<file path="config.mk">
export PLATFORM = asap7
export DESIGN_NAME = ring_relay_buffer_flat
export DESIGN_NICKNAME = d
export VERILOG_FILES = /design/src/rtl/ring_relay_buffer_pkg.sv /design/src/rtl/ring_relay_buffer_if.sv /design/src/rtl/ring_relay_buffer_node.sv /design/src/rtl/ring_relay_buffer.sv /design/src/flat_wrapper.sv
export SDC_FILE = /design/constraint.sdc
export NUM_CORES = 1
export LEC_CHECK = 0
export BUFFER_PORTS_ARGS = -buffer_cell BUFx2_ASAP7_75t_R
export CORE_ASPECT_RATIO = 0.5
export CORE_UTILIZATION = 53
export CORNER = BC
export DETAILED_ROUTE_END_ITERATION = 8
export PLACE_DENSITY = 0.77
export SETUP_SLACK_MARGIN = 30.0
export SLEW_MARGIN = 25
export SYNTH_ARGS = -nofsm -noshare
export SYNTH_HDL_FRONTEND = slang
export SYNTH_SLANG_ARGS = --single-unit
</file>
<file path="constraint.sdc">
# times in ps, capacitances in fF
create_clock -name clk -period 230 [get_ports clk]
set_input_delay 46 -clock clk [delete_from_list [all_inputs] [get_ports clk]]
set_output_delay 46 -clock clk [all_outputs]
set_load 3 [all_outputs]
</file>
<file path="src/rtl/ring_relay_buffer_pkg.sv">
// Sizing helpers and shared types for the ring relay buffer and its nodes.
package ring_relay_pkg;

   typedef enum logic [1:0] {
      HD_EMPTY,
      HD_DELIVER,
      HD_FORWARD,
      HD_STALL
   } head_act_e;

   function automatic int dest_w(input int nodes);
      return (nodes <= 2) ? 1 : $clog2(nodes);
   endfunction

   function automatic int cnt_w(input int depth);
      return $clog2(depth + 1);
   endfunction

   function automatic int ptr_w(input int depth);
      return (depth <= 2) ? 1 : $clog2(depth);
   endfunction

   // A stored entry is {dest, data}.
   function automatic int entry_w(input int nodes, input int width);
      return dest_w(nodes) + width;
   endfunction

endpackage

</file>
<file path="src/rtl/ring_relay_buffer_if.sv">
// Bundle between the switch/key injection side, the relay ring and the per-node display side.
interface ring_relay_buffer_if #(
   parameter int NODES = 2,
   parameter int WIDTH = 3,
   parameter int DEPTH = 4
);
   import ring_relay_pkg::*;

   localparam int DW = dest_w(NODES);
   localparam int CW = cnt_w(DEPTH);

   logic [NODES-1:0]       inj_valid;
   logic [NODES*WIDTH-1:0] inj_data;
   logic [NODES*DW-1:0]    inj_dest;
   logic [NODES-1:0]       inj_ready;
   logic [NODES-1:0]       out_valid;
   logic [NODES*WIDTH-1:0] out_data;
   logic [NODES-1:0]       out_ready;
   logic [NODES*CW-1:0]    occupancy;
   logic [NODES-1:0]       stalled;
   logic [NODES-1:0]       drop_pulse;

   modport master (
      output inj_valid, inj_data, inj_dest, out_ready,
      input  inj_ready, out_valid, out_data, occupancy, stalled, drop_pulse
   );

   modport slave (
      input  inj_valid, inj_data, inj_dest, out_ready,
      output inj_ready, out_valid, out_data, occupancy, stalled, drop_pulse
   );

endinterface

</file>
<file path="src/rtl/ring_relay_buffer_node.sv">
// One ring stop: DEPTH-entry FIFO, head decode, ring-over-inject write arbitration and status.
module ring_node
   import ring_relay_pkg::*;
#(
   parameter int NODES = 2,
   parameter int WIDTH = 3,
   parameter int DEPTH = 4,
   parameter int ID    = 0,
   localparam int DW   = dest_w(NODES),
   localparam int CW   = cnt_w(DEPTH),
   localparam int EW   = entry_w(NODES, WIDTH),
   localparam int PW   = ptr_w(DEPTH)
) (
   input  logic             clk,
   input  logic             rst,
   input  logic             inj_valid_i,
   input  logic [WIDTH-1:0] inj_data_i,
   input  logic [DW-1:0]    inj_dest_i,
   output logic             inj_ready_o,
   input  logic             ring_valid_i,
   input  logic [EW-1:0]    ring_entry_i,
   input  logic [CW-1:0]    ds_count_i,
   output logic             fwd_valid_o,
   output logic [EW-1:0]    fwd_entry_o,
   output logic [CW-1:0]    count_o,
   output logic             out_valid_o,
   output logic [WIDTH-1:0] out_data_o,
   input  logic             out_ready_i,
   output logic             stalled_o,
   output logic             drop_pulse_o
);

   localparam logic [DW:0]   NODES_X  = (DW + 1)'(NODES);
   localparam logic [DW-1:0] MY_ID    = DW'(ID);
   localparam logic [CW-1:0] FULL     = CW'(DEPTH);
   localparam logic [CW-1:0] INJ_MAX  = CW'(DEPTH - 2);
   localparam logic [PW-1:0] PTR_LAST = PW'(DEPTH - 1);

   logic [EW-1:0] mem_q [DEPTH];
   logic [PW-1:0] rd_ptr_q, rd_ptr_d;
   logic [PW-1:0] wr_ptr_q, wr_ptr_d;
   logic [CW-1:0] count_q, count_d;
   logic          drop_q, drop_d;

   logic [EW-1:0] head;
   logic [DW-1:0] head_dest;
   logic          head_local;
   logic          fwd;
   head_act_e     head_act;
   logic          pop;
   logic          inj_ready;
   logic          inj_take;
   logic          inj_in_range;
   logic          push;
   logic [EW-1:0] push_entry;

   function automatic logic [PW-1:0] ptr_inc(input logic [PW-1:0] p);
      return (p == PTR_LAST) ? '0 : p + 1'b1;
   endfunction

   always_comb begin
      head       = mem_q[rd_ptr_q];
      head_dest  = head[EW-1 -: DW];
      head_local = (count_q != '0) && (head_dest == MY_ID);
      // Forwarding looks only at the registered downstream count, never its pop.
      fwd        = (count_q != '0) && (head_dest != MY_ID) && (ds_count_i < FULL);

      if (count_q == '0)   head_act = HD_EMPTY;
      else if (head_local) head_act = out_ready_i ? HD_DELIVER : HD_STALL;
      else if (fwd)        head_act = HD_FORWARD;
      else                 head_act = HD_STALL;

      pop = (head_act == HD_DELIVER) || (head_act == HD_FORWARD);

      // Injection keeps one slot in reserve so ring traffic can always advance.
      inj_ready    = (count_q <= INJ_MAX) && !ring_valid_i;
      inj_take     = inj_valid_i && inj_ready;
      inj_in_range = {1'b0, inj_dest_i} < NODES_X;
      push         = ring_valid_i || (inj_take && inj_in_range);
      push_entry   = ring_valid_i ? ring_entry_i : {inj_dest_i, inj_data_i};

      rd_ptr_d = pop  ? ptr_inc(rd_ptr_q) : rd_ptr_q;
      wr_ptr_d = push ? ptr_inc(wr_ptr_q) : wr_ptr_q;
      unique case ({push, pop})
         2'b10:   count_d = count_q + 1'b1;
         2'b01:   count_d = count_q - 1'b1;
         default: count_d = count_q;
      endcase
      drop_d = inj_take && !inj_in_range;
   end

   always_ff @(posedge clk) begin
      if (!rst) begin
         rd_ptr_q <= '0;
         wr_ptr_q <= '0;
         count_q  <= '0;
         drop_q   <= 1'b0;
      end else begin
         rd_ptr_q <= rd_ptr_d;
         wr_ptr_q <= wr_ptr_d;
         count_q  <= count_d;
         drop_q   <= drop_d;
      end
   end

   always_ff @(posedge clk) begin
      if (push) mem_q[wr_ptr_q] <= push_entry;
   end

   assign inj_ready_o  = inj_ready;
   assign fwd_valid_o  = fwd;
   assign fwd_entry_o  = head;
   assign count_o      = count_q;
   assign out_valid_o  = head_local;
   assign out_data_o   = head[WIDTH-1:0];
   assign stalled_o    = (head_act == HD_STALL);
   assign drop_pulse_o = drop_q;

endmodule

</file>
<file path="src/rtl/ring_relay_buffer.sv">
// NODES-stop relay ring: wires node n to node (n+1) mod NODES and slices the flat ports per node.
module ring_relay_buffer
   import ring_relay_pkg::*;
#(
   parameter int NODES = 2,
   parameter int WIDTH = 3,
   parameter int DEPTH = 4
) (
   input logic                clk,
   input logic                rst,
   ring_relay_buffer_if.slave ring
);

   localparam int DW = dest_w(NODES);
   localparam int CW = cnt_w(DEPTH);
   localparam int EW = entry_w(NODES, WIDTH);

   logic          fwd_valid [NODES];
   logic [EW-1:0] fwd_entry [NODES];
   logic [CW-1:0] count     [NODES];

   for (genvar n = 0; n < NODES; n++) begin : g_node
      localparam int UP = (n + NODES - 1) % NODES;
      localparam int DN = (n + 1) % NODES;

      ring_node #(
         .NODES (NODES),
         .WIDTH (WIDTH),
         .DEPTH (DEPTH),
         .ID    (n)
      ) u_node (
         .clk          (clk),
         .rst          (rst),
         .inj_valid_i  (ring.inj_valid[n]),
         .inj_data_i   (ring.inj_data[n*WIDTH +: WIDTH]),
         .inj_dest_i   (ring.inj_dest[n*DW +: DW]),
         .inj_ready_o  (ring.inj_ready[n]),
         .ring_valid_i (fwd_valid[UP]),
         .ring_entry_i (fwd_entry[UP]),
         .ds_count_i   (count[DN]),
         .fwd_valid_o  (fwd_valid[n]),
         .fwd_entry_o  (fwd_entry[n]),
         .count_o      (count[n]),
         .out_valid_o  (ring.out_valid[n]),
         .out_data_o   (ring.out_data[n*WIDTH +: WIDTH]),
         .out_ready_i  (ring.out_ready[n]),
         .stalled_o    (ring.stalled[n]),
         .drop_pulse_o (ring.drop_pulse[n])
      );

      assign ring.occupancy[n*CW +: CW] = count[n];
   end

endmodule

</file>
<file path="src/flat_wrapper.sv">
// flat-port wrapper written by rule: the top's interface ports become plain ports
module ring_relay_buffer_flat import ring_relay_pkg::*;
#(
   parameter int NODES = 2,
   parameter int WIDTH = 3,
   parameter int DEPTH = 4
)
  (clk, rst, ring_inj_valid, ring_inj_data, ring_inj_dest, ring_out_ready, ring_inj_ready, ring_out_valid, ring_out_data, ring_occupancy, ring_stalled, ring_drop_pulse);
  ring_relay_buffer_if #(.NODES(NODES), .WIDTH(WIDTH), .DEPTH(DEPTH)) ring_i ();
  input logic clk;
  input logic rst;
  input wire logic [$bits(ring_i.inj_valid)-1:0] ring_inj_valid;
  input wire logic [$bits(ring_i.inj_data)-1:0] ring_inj_data;
  input wire logic [$bits(ring_i.inj_dest)-1:0] ring_inj_dest;
  input wire logic [$bits(ring_i.out_ready)-1:0] ring_out_ready;
  output wire logic [$bits(ring_i.inj_ready)-1:0] ring_inj_ready;
  output wire logic [$bits(ring_i.out_valid)-1:0] ring_out_valid;
  output wire logic [$bits(ring_i.out_data)-1:0] ring_out_data;
  output wire logic [$bits(ring_i.occupancy)-1:0] ring_occupancy;
  output wire logic [$bits(ring_i.stalled)-1:0] ring_stalled;
  output wire logic [$bits(ring_i.drop_pulse)-1:0] ring_drop_pulse;
  assign ring_i.inj_valid = ring_inj_valid;
  assign ring_i.inj_data = ring_inj_data;
  assign ring_i.inj_dest = ring_inj_dest;
  assign ring_i.out_ready = ring_out_ready;
  assign ring_inj_ready = ring_i.inj_ready;
  assign ring_out_valid = ring_i.out_valid;
  assign ring_out_data = ring_i.out_data;
  assign ring_occupancy = ring_i.occupancy;
  assign ring_stalled = ring_i.stalled;
  assign ring_drop_pulse = ring_i.drop_pulse;
  ring_relay_buffer #(.NODES(NODES), .WIDTH(WIDTH), .DEPTH(DEPTH)) u_core (.clk(clk), .rst(rst), .ring(ring_i));
endmodule
</file>
<file path="asap7_excerpts/config.mk">
# Some lines of asap7/config.mk
# A value set with ?= is a default, which the design's own settings replace.
export DONT_USE_CELLS          = *x1p*_ASAP7* *xp*_ASAP7*
export DONT_USE_CELLS          += SDF* ICG*
export IO_PLACER_H             ?= M4
export IO_PLACER_V             ?= M5
export MIN_ROUTING_LAYER       ?= M2
export MIN_CLK_ROUTING_LAYER   ?= M4
export MAX_ROUTING_LAYER       ?= M7
</file>
<file path="asap7_excerpts/tech.lef">
# Some lines of asap7/lef/asap7_tech_1x_201209.lef
LAYER M1
  TYPE ROUTING ;
  DIRECTION VERTICAL ;
  PITCH 0.036 ;
  WIDTH 0.018 ;
END M1
LAYER M2
  TYPE ROUTING ;
  DIRECTION HORIZONTAL ;
  WIDTH 0.018 ;
  PITCH 0.045 0.036 ;
END M2
LAYER M3
  TYPE ROUTING ;
  DIRECTION VERTICAL ;
  PITCH 0.036 ;
  WIDTH 0.018 ;
END M3
LAYER M4
  TYPE ROUTING ;
  DIRECTION HORIZONTAL ;
  PITCH 0.048 ;
  WIDTH 0.024 ;
END M4
LAYER M5
  TYPE ROUTING ;
  DIRECTION VERTICAL ;
  PITCH 0.048 ;
  WIDTH 0.024 ;
END M5
LAYER M6
  TYPE ROUTING ;
  DIRECTION HORIZONTAL ;
  PITCH 0.064 ;
  WIDTH 0.032 ;
END M6
LAYER M7
  TYPE ROUTING ;
  DIRECTION VERTICAL ;
  PITCH 0.064 ;
  WIDTH 0.032 ;
  TYPE ROUTING ;
  DIRECTION VERTICAL ;
END M7
# Some lines of asap7/lef/asap7sc7p5t_28_R_1x_220121a.lef
SITE asap7sc7p5t
  CLASS CORE ;
  SIZE 0.054 BY 0.270 ;
END asap7sc7p5t
</file>
<file path="asap7_excerpts/setRC.tcl">
# Some lines of asap7/setRC.tcl
# kohm/um and fF/um, for estimates until the routed wires are extracted.
set_layer_rc -layer M2 -resistance 4.62311E-02 -capacitance 1.84542E-01
set_layer_rc -layer M3 -resistance 3.63251E-02 -capacitance 1.53955E-01
set_layer_rc -layer M4 -resistance 2.03083E-02 -capacitance 1.89434E-01
set_layer_rc -layer M5 -resistance 1.93005E-02 -capacitance 1.71593E-01
set_layer_rc -layer M6 -resistance 1.18619E-02 -capacitance 1.76146E-01
set_layer_rc -layer M7 -resistance 1.25311E-02 -capacitance 1.47030E-01
set_wire_rc -signal -resistance 3.23151E-02 -capacitance 1.73323E-01
set_wire_rc -clock -resistance 5.13971E-02 -capacitance 1.44549E-01
</file>
<file path="asap7_excerpts/cells.lib">
/* An excerpt, not the whole library; the values are those that the flow read. Cells: for some kinds
   of gate, the type with the most total area after synthesis of the first run. Some cells of the
   worst setup path after layout of the first run are included. Some of that path's arcs have their
   delay table, with only the index points near the path's slews and loads. Of an arc's conditions,
   only those that set its delay on the path are kept. Units and nominal conditions, the same in
   each file, are given once. Other cells, attributes and tables are omitted. */
/* asap7/lib/NLDM/asap7sc7p5t_AO_RVT_FF_nldm_211120.lib.gz */
library (asap7sc7p5t_AO_RVT_FF_nldm_211120) {
  delay_model : table_lookup;
  capacitive_load_unit (1,ff);
  leakage_power_unit : "1pW";
  time_unit : "1ps";
  voltage_unit : "1V";
  input_threshold_pct_fall : 50;
  input_threshold_pct_rise : 50;
  nom_temperature : 0;
  nom_voltage : 0.77;
  output_threshold_pct_fall : 50;
  output_threshold_pct_rise : 50;
  slew_lower_threshold_pct_fall : 10;
  slew_lower_threshold_pct_rise : 10;
  slew_upper_threshold_pct_fall : 90;
  slew_upper_threshold_pct_rise : 90;
  operating_conditions (PVT_0P77V_0C) {
    process : 1;
    temperature : 0;
    voltage : 0.77;
  }
  cell (AO21x1_ASAP7_75t_R) {
    area : 0.08748;
    leakage_power () {
      value : 82.0151;
    }
    pin (Y) {
      direction : output;
      function : "(A1 * A2) + (B)";
    }
    pin (A1) {
      direction : input;
      capacitance : 0.620008;
      rise_capacitance : 0.620008;
      fall_capacitance : 0.611597;
    }
    pin (A2) {
      direction : input;
      capacitance : 0.634173;
      rise_capacitance : 0.634173;
      fall_capacitance : 0.634001;
    }
    pin (B) {
      direction : input;
      capacitance : 0.634463;
      rise_capacitance : 0.626818;
      fall_capacitance : 0.634463;
    }
  }
}
/* asap7/lib/NLDM/asap7sc7p5t_INVBUF_RVT_FF_nldm_220122.lib.gz */
library (asap7sc7p5t_INVBUF_RVT_FF_nldm_211120) {
  lu_table_template (delay_template_7x7_x1) {
    variable_1 : input_net_transition;
    variable_2 : total_output_net_capacitance;
  }
  cell (BUFx6f_ASAP7_75t_R) {
    area : 0.1458;
    pin (Y) {
      direction : output;
      function : "A";
      timing () {
        related_pin : "A";
        timing_sense : positive_unate;
        timing_type : combinational;
        cell_fall (delay_template_7x7_x1) {
          index_1 ("10, 20");
          index_2 ("2.88, 5.76");
          values ( \
            "13.3651, 14.9841", \
            "16.4406, 18.0847" \
          );
        }
      }
    }
    pin (A) {
      direction : input;
      capacitance : 1.33316;
      rise_capacitance : 1.33316;
      fall_capacitance : 1.32962;
    }
  }
}
/* asap7/lib/NLDM/asap7sc7p5t_OA_RVT_FF_nldm_211120.lib.gz */
library (asap7sc7p5t_OA_RVT_FF_nldm_211120) {
  lu_table_template (delay_template_7x7_x1) {
    variable_1 : input_net_transition;
    variable_2 : total_output_net_capacitance;
  }
  cell (OA211x2_ASAP7_75t_R) {
    area : 0.11664;
    pin (Y) {
      direction : output;
      function : "(A1 * B * C) + (A2 * B * C)";
      timing () {
        related_pin : "B";
        timing_sense : positive_unate;
        timing_type : combinational;
        when : "(A1 * A2 * C)";
        cell_fall (delay_template_7x7_x1) {
          index_1 ("5, 10");
          index_2 ("1.44, 2.88");
          values ( \
            "25.5709, 28.4498", \
            "27.1545, 30.0301" \
          );
        }
      }
    }
    pin (A1) {
      direction : input;
      capacitance : 0.541166;
      rise_capacitance : 0.536639;
      fall_capacitance : 0.541166;
    }
    pin (A2) {
      direction : input;
      capacitance : 0.570419;
      rise_capacitance : 0.570067;
      fall_capacitance : 0.570419;
    }
    pin (B) {
      direction : input;
      capacitance : 0.437017;
      rise_capacitance : 0.437017;
      fall_capacitance : 0.430291;
    }
    pin (C) {
      direction : input;
      capacitance : 0.447261;
      rise_capacitance : 0.447261;
      fall_capacitance : 0.439142;
    }
  }
  cell (OA21x2_ASAP7_75t_R) {
    area : 0.10206;
    leakage_power () {
      value : 118.393;
    }
    pin (Y) {
      direction : output;
      function : "(A1 * B) + (A2 * B)";
    }
    pin (A1) {
      direction : input;
      capacitance : 0.618357;
      rise_capacitance : 0.61012;
      fall_capacitance : 0.618357;
    }
    pin (A2) {
      direction : input;
      capacitance : 0.64849;
      rise_capacitance : 0.64849;
      fall_capacitance : 0.648421;
    }
    pin (B) {
      direction : input;
      capacitance : 0.636321;
      rise_capacitance : 0.636321;
      fall_capacitance : 0.629252;
    }
  }
}
/* asap7/lib/NLDM/asap7sc7p5t_SIMPLE_RVT_FF_nldm_211120.lib.gz */
library (asap7sc7p5t_SIMPLE_RVT_FF_nldm_250407) {
  lu_table_template (delay_template_7x7) {
    variable_1 : input_net_transition;
    variable_2 : total_output_net_capacitance;
  }
  cell (AND3x1_ASAP7_75t_R) {
    area : 0.08748;
    pin (Y) {
      direction : output;
      function : "(A * B * C)";
      timing () {
        related_pin : "B";
        timing_sense : positive_unate;
        timing_type : combinational;
        cell_fall (delay_template_7x7) {
          index_1 ("5, 10");
          index_2 ("0.72, 1.44");
          values ( \
            "10.8454, 12.7687", \
            "12.4947, 14.4225" \
          );
        }
      }
    }
    pin (A) {
      direction : input;
      capacitance : 0.653322;
      rise_capacitance : 0.652422;
      fall_capacitance : 0.653322;
    }
    pin (B) {
      direction : input;
      capacitance : 0.612447;
      rise_capacitance : 0.612447;
      fall_capacitance : 0.601276;
    }
    pin (C) {
      direction : input;
      capacitance : 0.645417;
      rise_capacitance : 0.645417;
      fall_capacitance : 0.633478;
    }
  }
  cell (NAND2x1_ASAP7_75t_R) {
    area : 0.08748;
    cell_leakage_power : 73.0228;
    leakage_power () {
      value : 73.0228;
    }
    pin (Y) {
      direction : output;
      function : "(!A) + (!B)";
    }
    pin (A) {
      direction : input;
      capacitance : 1.07898;
      rise_capacitance : 1.07898;
      fall_capacitance : 1.04531;
    }
    pin (B) {
      direction : input;
      capacitance : 1.08055;
      rise_capacitance : 1.07894;
      fall_capacitance : 1.08055;
    }
  }
  cell (OR3x1_ASAP7_75t_R) {
    area : 0.08748;
    pin (Y) {
      direction : output;
      function : "(A) + (B) + (C)";
      timing () {
        related_pin : "C";
        timing_sense : positive_unate;
        timing_type : combinational;
        cell_fall (delay_template_7x7) {
          index_1 ("5, 10");
          index_2 ("0.72, 1.44, 2.88");
          values ( \
            "19.7481, 22.3152, 26.5745", \
            "20.6325, 23.1986, 27.4568" \
          );
        }
      }
    }
    pin (A) {
      direction : input;
      capacitance : 0.653695;
      rise_capacitance : 0.653695;
      fall_capacitance : 0.652467;
    }
    pin (B) {
      direction : input;
      capacitance : 0.613187;
      rise_capacitance : 0.60146;
      fall_capacitance : 0.613187;
    }
    pin (C) {
      direction : input;
      capacitance : 0.646268;
      rise_capacitance : 0.633163;
      fall_capacitance : 0.646268;
    }
  }
}
/* asap7/lib/NLDM/asap7sc7p5t_SEQ_RVT_FF_nldm_220123.lib */
library (asap7sc7p5t_SEQ_RVT_FF_nldm_220123) {
  lu_table_template (delay_template_7x7) {
    variable_1 : input_net_transition;
    variable_2 : total_output_net_capacitance;
  }
  cell (DFFHQNx1_ASAP7_75t_R) {
    area : 0.2916;
    leakage_power () {
      value : 150.698;
    }
    pin (QN) {
      direction : output;
      function : "IQN";
    }
    pin (CLK) {
      direction : input;
      capacitance : 0.52201;
      rise_capacitance : 0.517449;
      fall_capacitance : 0.52201;
    }
    pin (D) {
      direction : input;
      capacitance : 0.62135;
      rise_capacitance : 0.62135;
      fall_capacitance : 0.619256;
    }
    ff (IQN,IQNN) {
      clocked_on : "CLK";
      next_state : "!D";
    }
  }
  cell (DFFHQNx2_ASAP7_75t_R) {
    area : 0.30618;
    pin (QN) {
      direction : output;
      function : "IQN";
      timing () {
        related_pin : "CLK";
        timing_sense : non_unate;
        timing_type : rising_edge;
        cell_rise (delay_template_7x7) {
          index_1 ("20, 40, 80");
          index_2 ("2.88, 5.76");
          values ( \
            "47.3786, 53.5183", \
            "51.1412, 57.2802", \
            "55.9769, 62.1195" \
          );
        }
      }
    }
    pin (CLK) {
      direction : input;
      capacitance : 0.521959;
      rise_capacitance : 0.517415;
      fall_capacitance : 0.521959;
    }
    pin (D) {
      direction : input;
      capacitance : 0.621553;
      rise_capacitance : 0.621553;
      fall_capacitance : 0.619432;
    }
    ff (IQN,IQNN) {
      clocked_on : "CLK";
      next_state : "!D";
    }
  }
}
</file>
### Use of the excerpt's cells after synthesis of the first run

Instances and area:

| cell type | number | area (sq um) |
|---|---|---|
| DFFHQNx1 | 50 | 14.580 |
| OA21x2 | 32 | 3.266 |
| NAND2x1 | 32 | 2.799 |
| AO21x1 | 29 | 2.537 |
| OA211x2 | 12 | 1.400 |
| AND3x1 | 15 | 1.312 |
| OR3x1 | 10 | 0.875 |
| BUFx6f | 4 | 0.583 |
| types not in the excerpt (23) | 126 | 10.396 |
| all cells | 310 | 37.748 |

### Cell delays on the worst setup path of the routed design of the first run

Extracted parasitics: loads include the wires, and delays are computed at the effective capacitance, not at the whole load.

| launch | value |
|---|---|
| path type | register to output |
| clock arrival at the launching flip-flop | 43.6 ps |

Arcs:

| cell type | timing arc | edge in and out | input wire delay (ps) | input slew (ps) | output load (fF) | cell delay (ps) |
|---|---|---|---|---|---|---|
| DFFHQNx2 | CLK to QN | rise to rise | 0.0 | 20.1 | 4.36 | 50.5 |
| NAND2x1 | B to Y | rise to fall | 0.2 | 25.3 | 0.54 | 7.3 |
| OA211x2 | B to Y | fall to fall | 0.0 | 9.2 | 2.15 | 28.3 |
| BUFx6f | A to Y | fall to fall | 0.2 | 13.1 | 3.51 | 14.6 |
| OR3x1 | C to Y | fall to fall | 0.3 | 6.7 | 1.45 | 22.6 |
| BUFx3 | A to Y | fall to fall | 0.1 | 12.3 | 1.58 | 14.6 |
| AND3x1 | B to Y | fall to fall | 0.1 | 6.1 | 0.78 | 11.4 |
| BUFx3 | A to Y | fall to fall | 0.1 | 6.9 | 3.20 | 14.6 |

| at the end point | value |
|---|---|
| arrival time | 208.6 ps |
| required time | 184.0 ps |
| slack | -24.6 ps |

==> flow_summary.json, run 1 <==
{
  "row_count": 21,
  "hold_class": "primary input to register",
  "avgRoutedWirePerCell_um": 1.76,
  "cts_buffers": 5,
  "drc": 0,
  "min_period_over_period_pct": 111,
  "final_layout_size_suffix_gt1_share_pct": 49.7,
  "clkSinkCount": 50,
  "slew_viol_final": 0,
  "wl_m3_um": 346,
  "synth_cells": 310,
  "crit_end": "ring_stalled[0]",
  "whs_ps": 29.4,
  "synthTopCellsByArea": "DFFHQNx1, OA21x2, NAND2x1, AO21x1, NOR2x1",
  "vias": 2822,
  "viasPerCell": 6.72,
  "htree_levels": 2,
  "dp_worst_setup_slack_ps": 8.78,
  "netlist_area_sq_um": 37.7,
  "async_flop_share_pct": 0,
  "cts_root_buf": "BUFx4",
  "hold_depth": 2,
  "start_util_pct": 56.0,
  "wl_m2_um": 291,
  "reg2reg_to": "u_core.g_node[1].u_node.count_o[0]",
  "violations": "negative setup slack",
  "ys.flop_type": "DFFHQNx1",
  "hold_viol": 0,
  "r2r_cells": 9,
  "grt_max_degree": 19,
  "globalRouteOverflowTotal": 0,
  "fmax_ghz": 3.93,
  "ff_latch_area_sq_um": 14.6,
  "port_buffers": 31,
  "place.gp.congestion": 0.537,
  "clock_latency_ps": 44,
  "multiInputGateArea_sq_um": 20.8,
  "finalSetupViolCount": 17,
  "finalCriticalPeriod_ps": 255,
  "r2r_slack_ps": -5,
  "clk_path_buf_depth": 2,
  "crit_path_frequent_cell": "BUFx3",
  "coreArea_sq_um": 67.4,
  "static-leakage-power_nw": 33.3,
  "rsz0062_at_grt": "yes",
  "crit_chain": "NAND2x1 -> OA211x2 -> BUFx6f -> OR3x1 -> BUFx3 -> AND3x1 -> BUFx3",
  "clk_pin_slew_ps": 20,
  "wl_um": 740,
  "grt_pass1_wl_um": 1140,
  "outcome": "finished with violations",
  "die_area_sq_um": 111,
  "relSlewSlack_pct": 84.7,
  "utilization_pct": 69.6,
  "crit_slowest_cell": "DFFHQNx2",
  "dr_wl_m4_um": 62,
  "pwr_density_cell_nw_per_um2": 51900,
  "die_h_um": 7.97,
  "diodes": 0,
  "finalPower_w": 0.00243,
  "grt_pass1_vias": 2590,
  "syn2layout_area_growth_pct": 24.2,
  "nets": 392,
  "worst_setup_path_end_kind": "output pin",
  "ir_drop_mv": 15.1,
  "crit_fanout": 5,
  "crit_required_ps": 184,
  "yosysTopAreaCellShare_pct": 38.6,
  "fin_ws_ps": -24.6,
  "postRouteAntennaNets": 0,
  "die_x_um": 13.9,
  "ys_top_cells_by_count": "DFFHQNx1, NAND2x1, OA21x2",
  "syn_avg_cell_area_sq_um": 0.122,
  "num-fill-cells": 311,
  "skew_ps": 2.49,
  "grtUsageTotal_pct": 8.12,
  "ys_types": 31,
  "cpPeakStageDelay_ps": 50,
  "detail_route.first_pass.iterations": 2,
  "yosysMostFrequentCell": "DFFHQNx1",
  "synth_top_cell_by_area": "DFFHQNx1",
  "yosys_register_bits": 50,
  "cts_tree": "done",
  "ys_seq_area_share_pct": 38.6,
  "io_pins": 34,
  "place_hpwl_um": 518,
  "ys_warn_count": 1,
  "cp-start-kind": "register",
  "worstMarginPinSlew_ps": 48.9,
  "max_cap_violations": 0,
  "critPathKind": "register to output pin",
  "arrival_ps": 209,
  "drt-initial-drc-count": 80
}
==> registers in the layout (all words and copies together), names as in the netlist, named ones only <==
name and cells:
u_core.g_node.u_node.rd_ptr_q 4, u_core.g_node.u_node.wr_ptr_q 4, u_core.g_node.u_node.mem_q 32, u_core.g_node.u_node.count_o 6
==> cell usage in the layout, fill, tap and decap left out, types with 3 or more instances in the layout <==
cell | netlist | routed
INVx1 | 30 | 29
AND3x1 | 15 | 12
OR4x1 | 4 | 4
OR3x1 | 10 | 7
OR2x2 | 6 | 6
AND2x2 | 14 | 8
AND4x1 | 5 | 5
NAND2x1 | 32 | 31
AO21x1 | 29 | 28
AND3x4 | 0 | 4
DFFHQNx1 | 50 | 46
OA21x2 | 32 | 32
AO21x2 | 4 | 6
INVx2 | 3 | 3
BUFx2 | 19 | 21
OA211x2 | 12 | 12
AND2x4 | 0 | 6
XNOR2x2 | 5 | 5
BUFx6f | 4 | 12
NOR2x1 | 21 | 19
BUFx3 | 1 | 48
BUFx4 | 0 | 5
DFFHQNx2 | 0 | 4
OR3x2 | 0 | 4
==> worst min-delay path by stage <==
stage	start	to	slack, ps
2_1_floorplan	u_core.g_node[1].u_node.mem_q[3][0]	u_core.g_node[1].u_node.mem_q[3][0]	44
3_3_place_gp	u_core.g_node[1].u_node.mem_q[3][0]	u_core.g_node[1].u_node.mem_q[3][0]	45
3_5_place_dp	u_core.g_node[1].u_node.mem_q[3][0]	u_core.g_node[1].u_node.mem_q[3][0]	45
4_1_cts	rst	u_core.g_node[0].u_node.wr_ptr_q[0]	29
5_1_grt	rst	u_core.g_node[0].u_node.rd_ptr_q[0]	29
6_report	rst	register	29
==> logic make-up (layout without fill, tap and decap cells) <==
kind of cell	after synthesis	count (layout)	share of synthesized area (%)
flops	50	50	38.6
other cells	1	2	0.116
simple gates	111	112	26.5
xor+xnor	7	7	2.97
compound gates	83	84	22.2
buf+inv	58	123	9.58
==> power breakdown <==
part / leakage (nW) / switching (W) / internal, W
Clock: 0.837 / 0.000103 / 0.000111
Sequential: 7.87 / 0.000123 / 0.000594
Combinational: 24.6 / 0.000645 / 0.000859
Total: 33.3 / 0.000871 / 0.00156
==> worst max-delay path: cells and delay by family, from the launching register on <==
kind / cells / cell delay, ps
AOI/OAI and AO/OA: 1 / 28
buffers and inverters: 3 / 44
DFF: 1 / 50
and+or+nand+nor: 3 / 41
==> routing by layer <==
metal | part of all wire (%) | vias to the layer above | track usage, %
M1 | - | 1156 | -
M2 | 39 | 1484 | 17.5
M3 | 47 | 141 | 16.6
M4 | 8.4 | 41 | 2.46
M5 | 5.1 | 0 | 3.11
M6 | 0 | 0 | 0
M7 | 0 | - | 0
==> stage by stage <==
stage               setup TNS, ps  instance area [sq um]  cells
floorplan                       0                   38.1    311
global placement                0                   40.9    377
detailed placement              0                   40.9    377
CTS                          -116                   45.2    404
global route                 -234                   46.9    420
finish                       -133                   46.9    420
==> cell type report <==
class / count / share of cell area (%)
tap: 42 / 2.61
multi-input combinational: 203 / 44.3
sequential: 50 / 31.2
timing repair buffer: 82 / 16.2
clock buffer: 7 / 2.08
tie: 2 / 0.187
inverter: 34 / 3.42
==> what timing repair did <==
item	4_1_cts	5_1_grt
pin swaps	22	29
hold buffers	0	0
setup buffers	17	14
gates cloned	3	2
resized for setup	49	10
setup endpoints to repair	56	58
(Power assumes the default switching activity.)
==> run 2: changes to the inputs <==
CORE_UTILIZATION = 54   (was 53)
CTS_BUF_LIST = BUFx4_ASAP7_75t_R BUFx8_ASAP7_75t_R   (was not set)
PLACE_DENSITY = 0.78   (was 0.77)
==> run 2 against run 1 <==
  * The run still ends with negative setup slack unresolved
  * First-iteration DRC count fell by 48%
  * Via count rose by 1.4%
  * Maximum frequency barely moved
  * Count of clock-buffer cells in the layout unchanged
  * Die area is 1.5% lower
  * Core utilization increased by 0.62 points
  * Sequential power decreased by 0.8%
  * Worst setup slack lost 0.20 ps
  * Largest cell class unchanged
==> flow_summary.json, run 2 (synthesis results as in run 1) <==
{
  "outcome": "finished with violations",
  "violations": "negative setup slack",
  "port_buffers": 31,
  "viasPerCell": 6.81,
  "regMostFlops": "u_core.g_node.u_node.mem_q",
  "fin_ws_ps": -24.8,
  "min_period_over_period_pct": 111,
  "grt_pass1_wl_um": 1130,
  "die_h_um": 7.91,
  "swShare_pct": 36.0,
  "fmax_ghz": 3.92,
  "cts_root_buf": "BUFx4",
  "cts_hold_buf": 0,
  "hold_class": "primary input to register",
  "worstMarginPinSlew_ps": 50.8,
  "die_x_um": 13.8,
  "drc": 0,
  "cts_tree": "done",
  "largest_register_ffs": 32,
  "ir_drop_mv": 14.6,
  "diodes": 0,
  "nets": 391,
  "final_layout_size_suffix_gt1_share_pct": 50.3,
  "row_count": 21,
  "grt_pass1_vias": 2578,
  "crit_fanout": 5,
  "cts_buffers": 5,
  "grt_max_degree": 19,
  "clk_pin_slew_ps": 20,
  "most-common-layout-cells": "DFFHQNx1, BUFx3, OA21x2",
  "crit_chain": "NAND2x1 -> OA211x2 -> BUFx6f -> OR3x1 -> BUFx3 -> AND3x1 -> BUFx3",
  "whs_ps": 31.0,
  "arrival_ps": 209,
  "globalRouteOverflowTotal": 0,
  "finalCriticalPeriod_ps": 255,
  "postRouteAntennaNets": 0,
  "crit_buf_inv": 3,
  "pwr-share-seq_pct": 29.2,
  "place_hpwl_um": 508,
  "critPathKind": "register to output pin",
  "slew_viol_final": 0,
  "vias": 2862,
  "skew_ps": 3.17,
  "p_sw_w": 0.000875,
  "finalSetupViolCount": 15,
  "clk_path_buf_depth": 2,
  "rsz0062_at_grt": "yes",
  "crit_slowest_cell": "DFFHQNx2",
  "avgRoutedWirePerCell_um": 1.71,
  "clock_latency_ps": 43,
  "design_area_sq_um": 46.9,
  "crit_path_frequent_cell": "BUFx3",
  "crit_required_ps": 184,
  "cpPeakStageDelay_ps": 50,
  "wl_um": 720,
  "utilization_pct": 70.2,
  "relSlewSlack_pct": 84.1,
  "syn2layout_area_growth_pct": 24.2,
  "pwr_density_cell_nw_per_um2": 51900,
  "grtUsageTotal_pct": 8.04,
  "p_int_w": 0.00156,
  "comb_power_share_pct": 63.2,
  "cp-start-kind": "register",
  "detail_route.first_pass.iterations": 3,
  "clkSinkCount": 50,
  "htree_levels": 2,
  "io_pins": 34,
  "die_area_sq_um": 109,
  "dpl_cell_area_sq_um": 41.0,
  "fin_tns_setup_ps": -123,
  "coreArea_sq_um": 66.7,
  "path_delay_family": "flip-flops",
  "clock_power_share_pct": 7.6,
  "place.gp.congestion": 0.538,
  "start_util_pct": 56.6,
  "max_cap_violations": 0,
  "worst_setup_path_end_kind": "output pin",
  "hold_viol": 0,
  "drt-initial-drc-count": 42,
  "static-leakage-power_nw": 33.5
}
==> run 2: cell count changes in the layout (fill, tap and decap cells not counted), sizes merged <==
cell	previous run	this run
INV	34	35
OR3	11	10
==> run 2: worst paths after layout <==
path | cells past startpoint | slack, ps | end | start
max | 7 | -25 | ring_stalled[0] | register
min reg2reg | 2 | 45 | u_core.g_node[1].u_node.mem_q[3][1] | u_core.g_node[1].u_node.mem_q[3][1]
max reg2reg | 9 | -4 | u_core.g_node[1].u_node.count_o[0] | register
min | 2 | 31 | u_core.g_node[0].u_node.wr_ptr_q[1] | rst
==> run 2: through the flow <==
| step | std cells | power [W] | worst slack [ps] |
|---|---|---|---|
| final | 420 | 0.00243 | -24.8 |
| after global routing | 420 | 0.00250 | -31.5 |
| after CTS | 406 | 0.00232 | -24.8 |
| after detailed placement | 378 | 0.00193 | 10.4 |
| after global placement | 378 | 0.00192 | 13.1 |
| after floorplan | 311 | 0.00177 | 2.49 |
==> run 2: final cells by class <==
cell class	count	area [sq um]
Clock buffer	7	0.787
Inverter	34	1.60
Tap cell	42	1.22
Sequential cell	50	14.6
Fill cell	311	19.9
Clock inverter	1	0.0583
Timing Repair Buffer	82	7.74
Tie cell	2	0.0875
Multi-Input combinational cell	202	20.7
==> run 2: worst reg2reg max path, delay by kind of cell, from the launching register on <==
family,cells,stage delay [ps]
flip-flops,1,50
XOR/XNOR,2,45
AND/OR/NAND/NOR,2,22
AO/OA/AOI/OAI,3,83
buffers and inverters,2,29
==> run 2: power by group through the flow <==
stage	sequential [W]	combinational (W)	clock (W)
after detailed placement	0.000722	0.00121	0
after floorplan	0.000708	0.00106	0
after global routing	0.000718	0.00159	0.000194
after global placement	0.000719	0.00120	0
after CTS	0.000708	0.00143	0.000187
final	0.000710	0.00154	0.000186
==> run 2: repair_timing <==
item / 4_1_cts / 5_1_grt
cloned: 3 / 1
setup buffers: 17 / 13
setup endpoints to repair: 53 / 49
pin swaps: 18 / 26
gates resized for setup: 51 / 11
==> run 2: routing by layer <==
metal / part of all wire, % / wire, um / GRT usage, %
M7: 0 / 0 / 0
M3: 47 / 341 / 16.3
M2: 39 / 280 / 18.1
M5: 4.6 / 33 / 2.75
M6: 0 / 0 / 0
M4: 8.9 / 64 / 1.94
==> run 3: changes to the inputs <==
CORE_UTILIZATION = 65   (was 54)
PLACE_DENSITY = 0.88   (was 0.78)
clock period = 326 ps   (was 230 ps; I/O delays follow)
==> run 3 against run 2 <==
  * The flow now finishes without violations
  * Sequential cell count unchanged
  * Via count down 8.4%
  * Cell count down 12%
  * Routed wire length down 12%
  * Register-to-register slack better by 88 ps
  * Sequential power down 29%
  * Worst hold slack better by 14 ps
  * Critical path depth down 1
  * Die area down 14%
  * Largest cell class unchanged
  * Highest routed layer unchanged
==> flow_summary.json, run 3 (synthesis results as in run 1) <==
{
  "drc": 0,
  "static-leakage-power_nw": 26.1,
  "r2r_cells": 7,
  "die_area_sq_um": 94.4,
  "start_util_pct": 68.5,
  "grtUsageTotal_pct": 8.79,
  "dr_wl_m4_um": 54,
  "rsz0062_at_grt": "yes",
  "detail_route.first_pass.iterations": 3,
  "regMostFlops": "u_core.g_node.u_node.mem_q",
  "cts_root_buf": "BUFx4",
  "wl_um": 637,
  "diodes": 0,
  "max_cap_violations": 0,
  "numPlacedInstances": 358,
  "port_buffers": 31,
  "row_count": 19,
  "most-common-layout-cells": "DFFHQNx1, NAND2x1, OA21x2",
  "die_h_um": 7.39,
  "hold_viol": 0,
  "crit_required_ps": 261,
  "cts_buffers": 5,
  "critPathKind": "register to output pin",
  "grt_max_degree": 19,
  "clock_latency_ps": 43,
  "final_layout_size_suffix_gt1_share_pct": 38.7,
  "globalRouteOverflowTotal": 0,
  "vias": 2622,
  "hold_depth": 2,
  "hold_class": "register to register",
  "avgRoutedWirePerCell_um": 1.72,
  "crit_fanout": 7,
  "grt_pass1_wl_um": 1060,
  "clk_path_buf_depth": 2,
  "finalSetupViolCount": 0,
  "wl_m2_um": 248,
  "fmax_ghz": 3.46,
  "reg2reg_to": "u_core.g_node[1].u_node.count_o[0]",
  "final_common_cell": "DFFHQNx1",
  "wl_m3_um": 302,
  "grt_pass1_vias": 2490,
  "slew_viol_final": 0,
  "hold-path-endpoint": "u_core.g_node[0].u_node.mem_q[3][1]",
  "arrival_ps": 224,
  "r2r_slack_ps": 84,
  "fin_tns_setup_ps": 0,
  "skew_ps": 2.60,
  "path_delay_family": "compound AO/OA/AOI/OAI gates",
  "relSlewSlack_pct": 82.8,
  "holdCritStartpoint": "u_core.g_node[0].u_node.mem_q[3][1]",
  "worstMarginPinSlew_ps": 55.2,
  "crit_chain": "INVx1 -> OA211x2 -> OA211x2 -> INVx2 -> AND2x2 -> BUFx2",
  "pwr_density_cell_nw_per_um2": 35400,
  "worst_setup_path_end_kind": "output pin",
  "finalCriticalPeriod_ps": 289,
  "crit_slowest_cell": "DFFHQNx1",
  "outcome": "complete, no violations",
  "syn2layout_area_growth_pct": 7.61,
  "place_hpwl_um": 495,
  "cts_hold_buf": 0,
  "nets": 346,
  "clk_pin_slew_ps": 20,
  "htree_levels": 2,
  "coreArea_sq_um": 55.1,
  "crit_path_frequent_cell": "OA211x2",
  "largest_register_ffs": 32,
  "crit_buf_inv": 3,
  "cp-start-kind": "register",
  "io_pins": 34,
  "place.gp.congestion": 0.552,
  "die_x_um": 12.8,
  "final_cells": 371,
  "postRouteAntennaNets": 0,
  "drt-initial-drc-count": 64,
  "cpPeakStageDelay_ps": 50,
  "clkSinkCount": 50,
  "cts_tree": "done",
  "ir_drop_mv": 15.3,
  "viasPerCell": 7.07,
  "min_period_over_period_pct": 88.7
}
-- run 3: layout make-up --
cell class                 count  area [sq um]
fill                         293          14.5
multi-input combinational    201          19.5
clock buffer                   7         0.787
clock inverter                 1        0.0583
tap                           38          1.11
sequential                    50          14.6
inverter                      34          1.57
timing repair buffer          38          2.90
tie                            2        0.0875
-- run 3: report_power, final --
part	leakage (nW)	switching (W)	total, W	internal (W)
clock network	0.641	0.0000724	0.000131	0.0000590
logic	17.7	0.000389	0.000801	0.000412
registers	7.74	0.0000880	0.000505	0.000417
-- run 3: what timing repair did --
action,4_1_cts,5_1_grt
setup buffers,2,3
endpoints found under the setup margin,2,2
gates resized for setup,1,2
pin swaps,0,1
-- run 3: per-layer routing --
| metal | GRT usage, % | share of wire, % | vias up |
|---|---|---|---|
| M7 | 0 | 0 | - |
| M6 | 0 | 0 | 0 |
| M5 | 2.72 | 5.0 | 0 |
| M4 | 2.98 | 8.5 | 41 |
| M3 | 17.6 | 47 | 151 |
| M2 | 19.5 | 39 | 1369 |
| M1 | - | - | 1061 |
-- run 3: metrics by stage --
step / util, % / power [W] / cell area, sq um / hold slack, ps / setup slack [ps]
finish: 73.7 / 0.00144 / 40.6 / 45.4 / 36.9
global route: 73.7 / 0.00148 / 40.6 / 47.5 / 28.6
CTS: 73.1 / 0.00143 / 40.3 / 45.4 / 31.8
detailed placement: 71.3 / 0.00130 / 39.3 / 45.0 / 58.0
global placement: 71.3 / 0.00128 / 39.3 / 45.3 / 61.1
floorplan: - / 0.00122 / 37.8 / 43.9 / 67.3
-- run 3: how the worst max path moves through the flow --
| stage | start | end | slack [ps] | cells after the start |
|---|---|---|---|---|
| floorplan | register | ring_stalled[1] | 67 | 7 |
| global placement | register | ring_stalled[1] | 61 | 6 |
| detailed placement | register | ring_stalled[1] | 58 | 6 |
| CTS | register | ring_inj_ready[1] | 32 | 6 |
| global route | register | ring_inj_ready[1] | 29 | 6 |
| finish | register | ring_inj_ready[1] | 37 | 6 |
-- run 3: tightest hold or removal path, stage by stage (launching register included) --
cell and delay (ps):
DFFHQNx1 41, NAND2x1 7, OA21x2 11
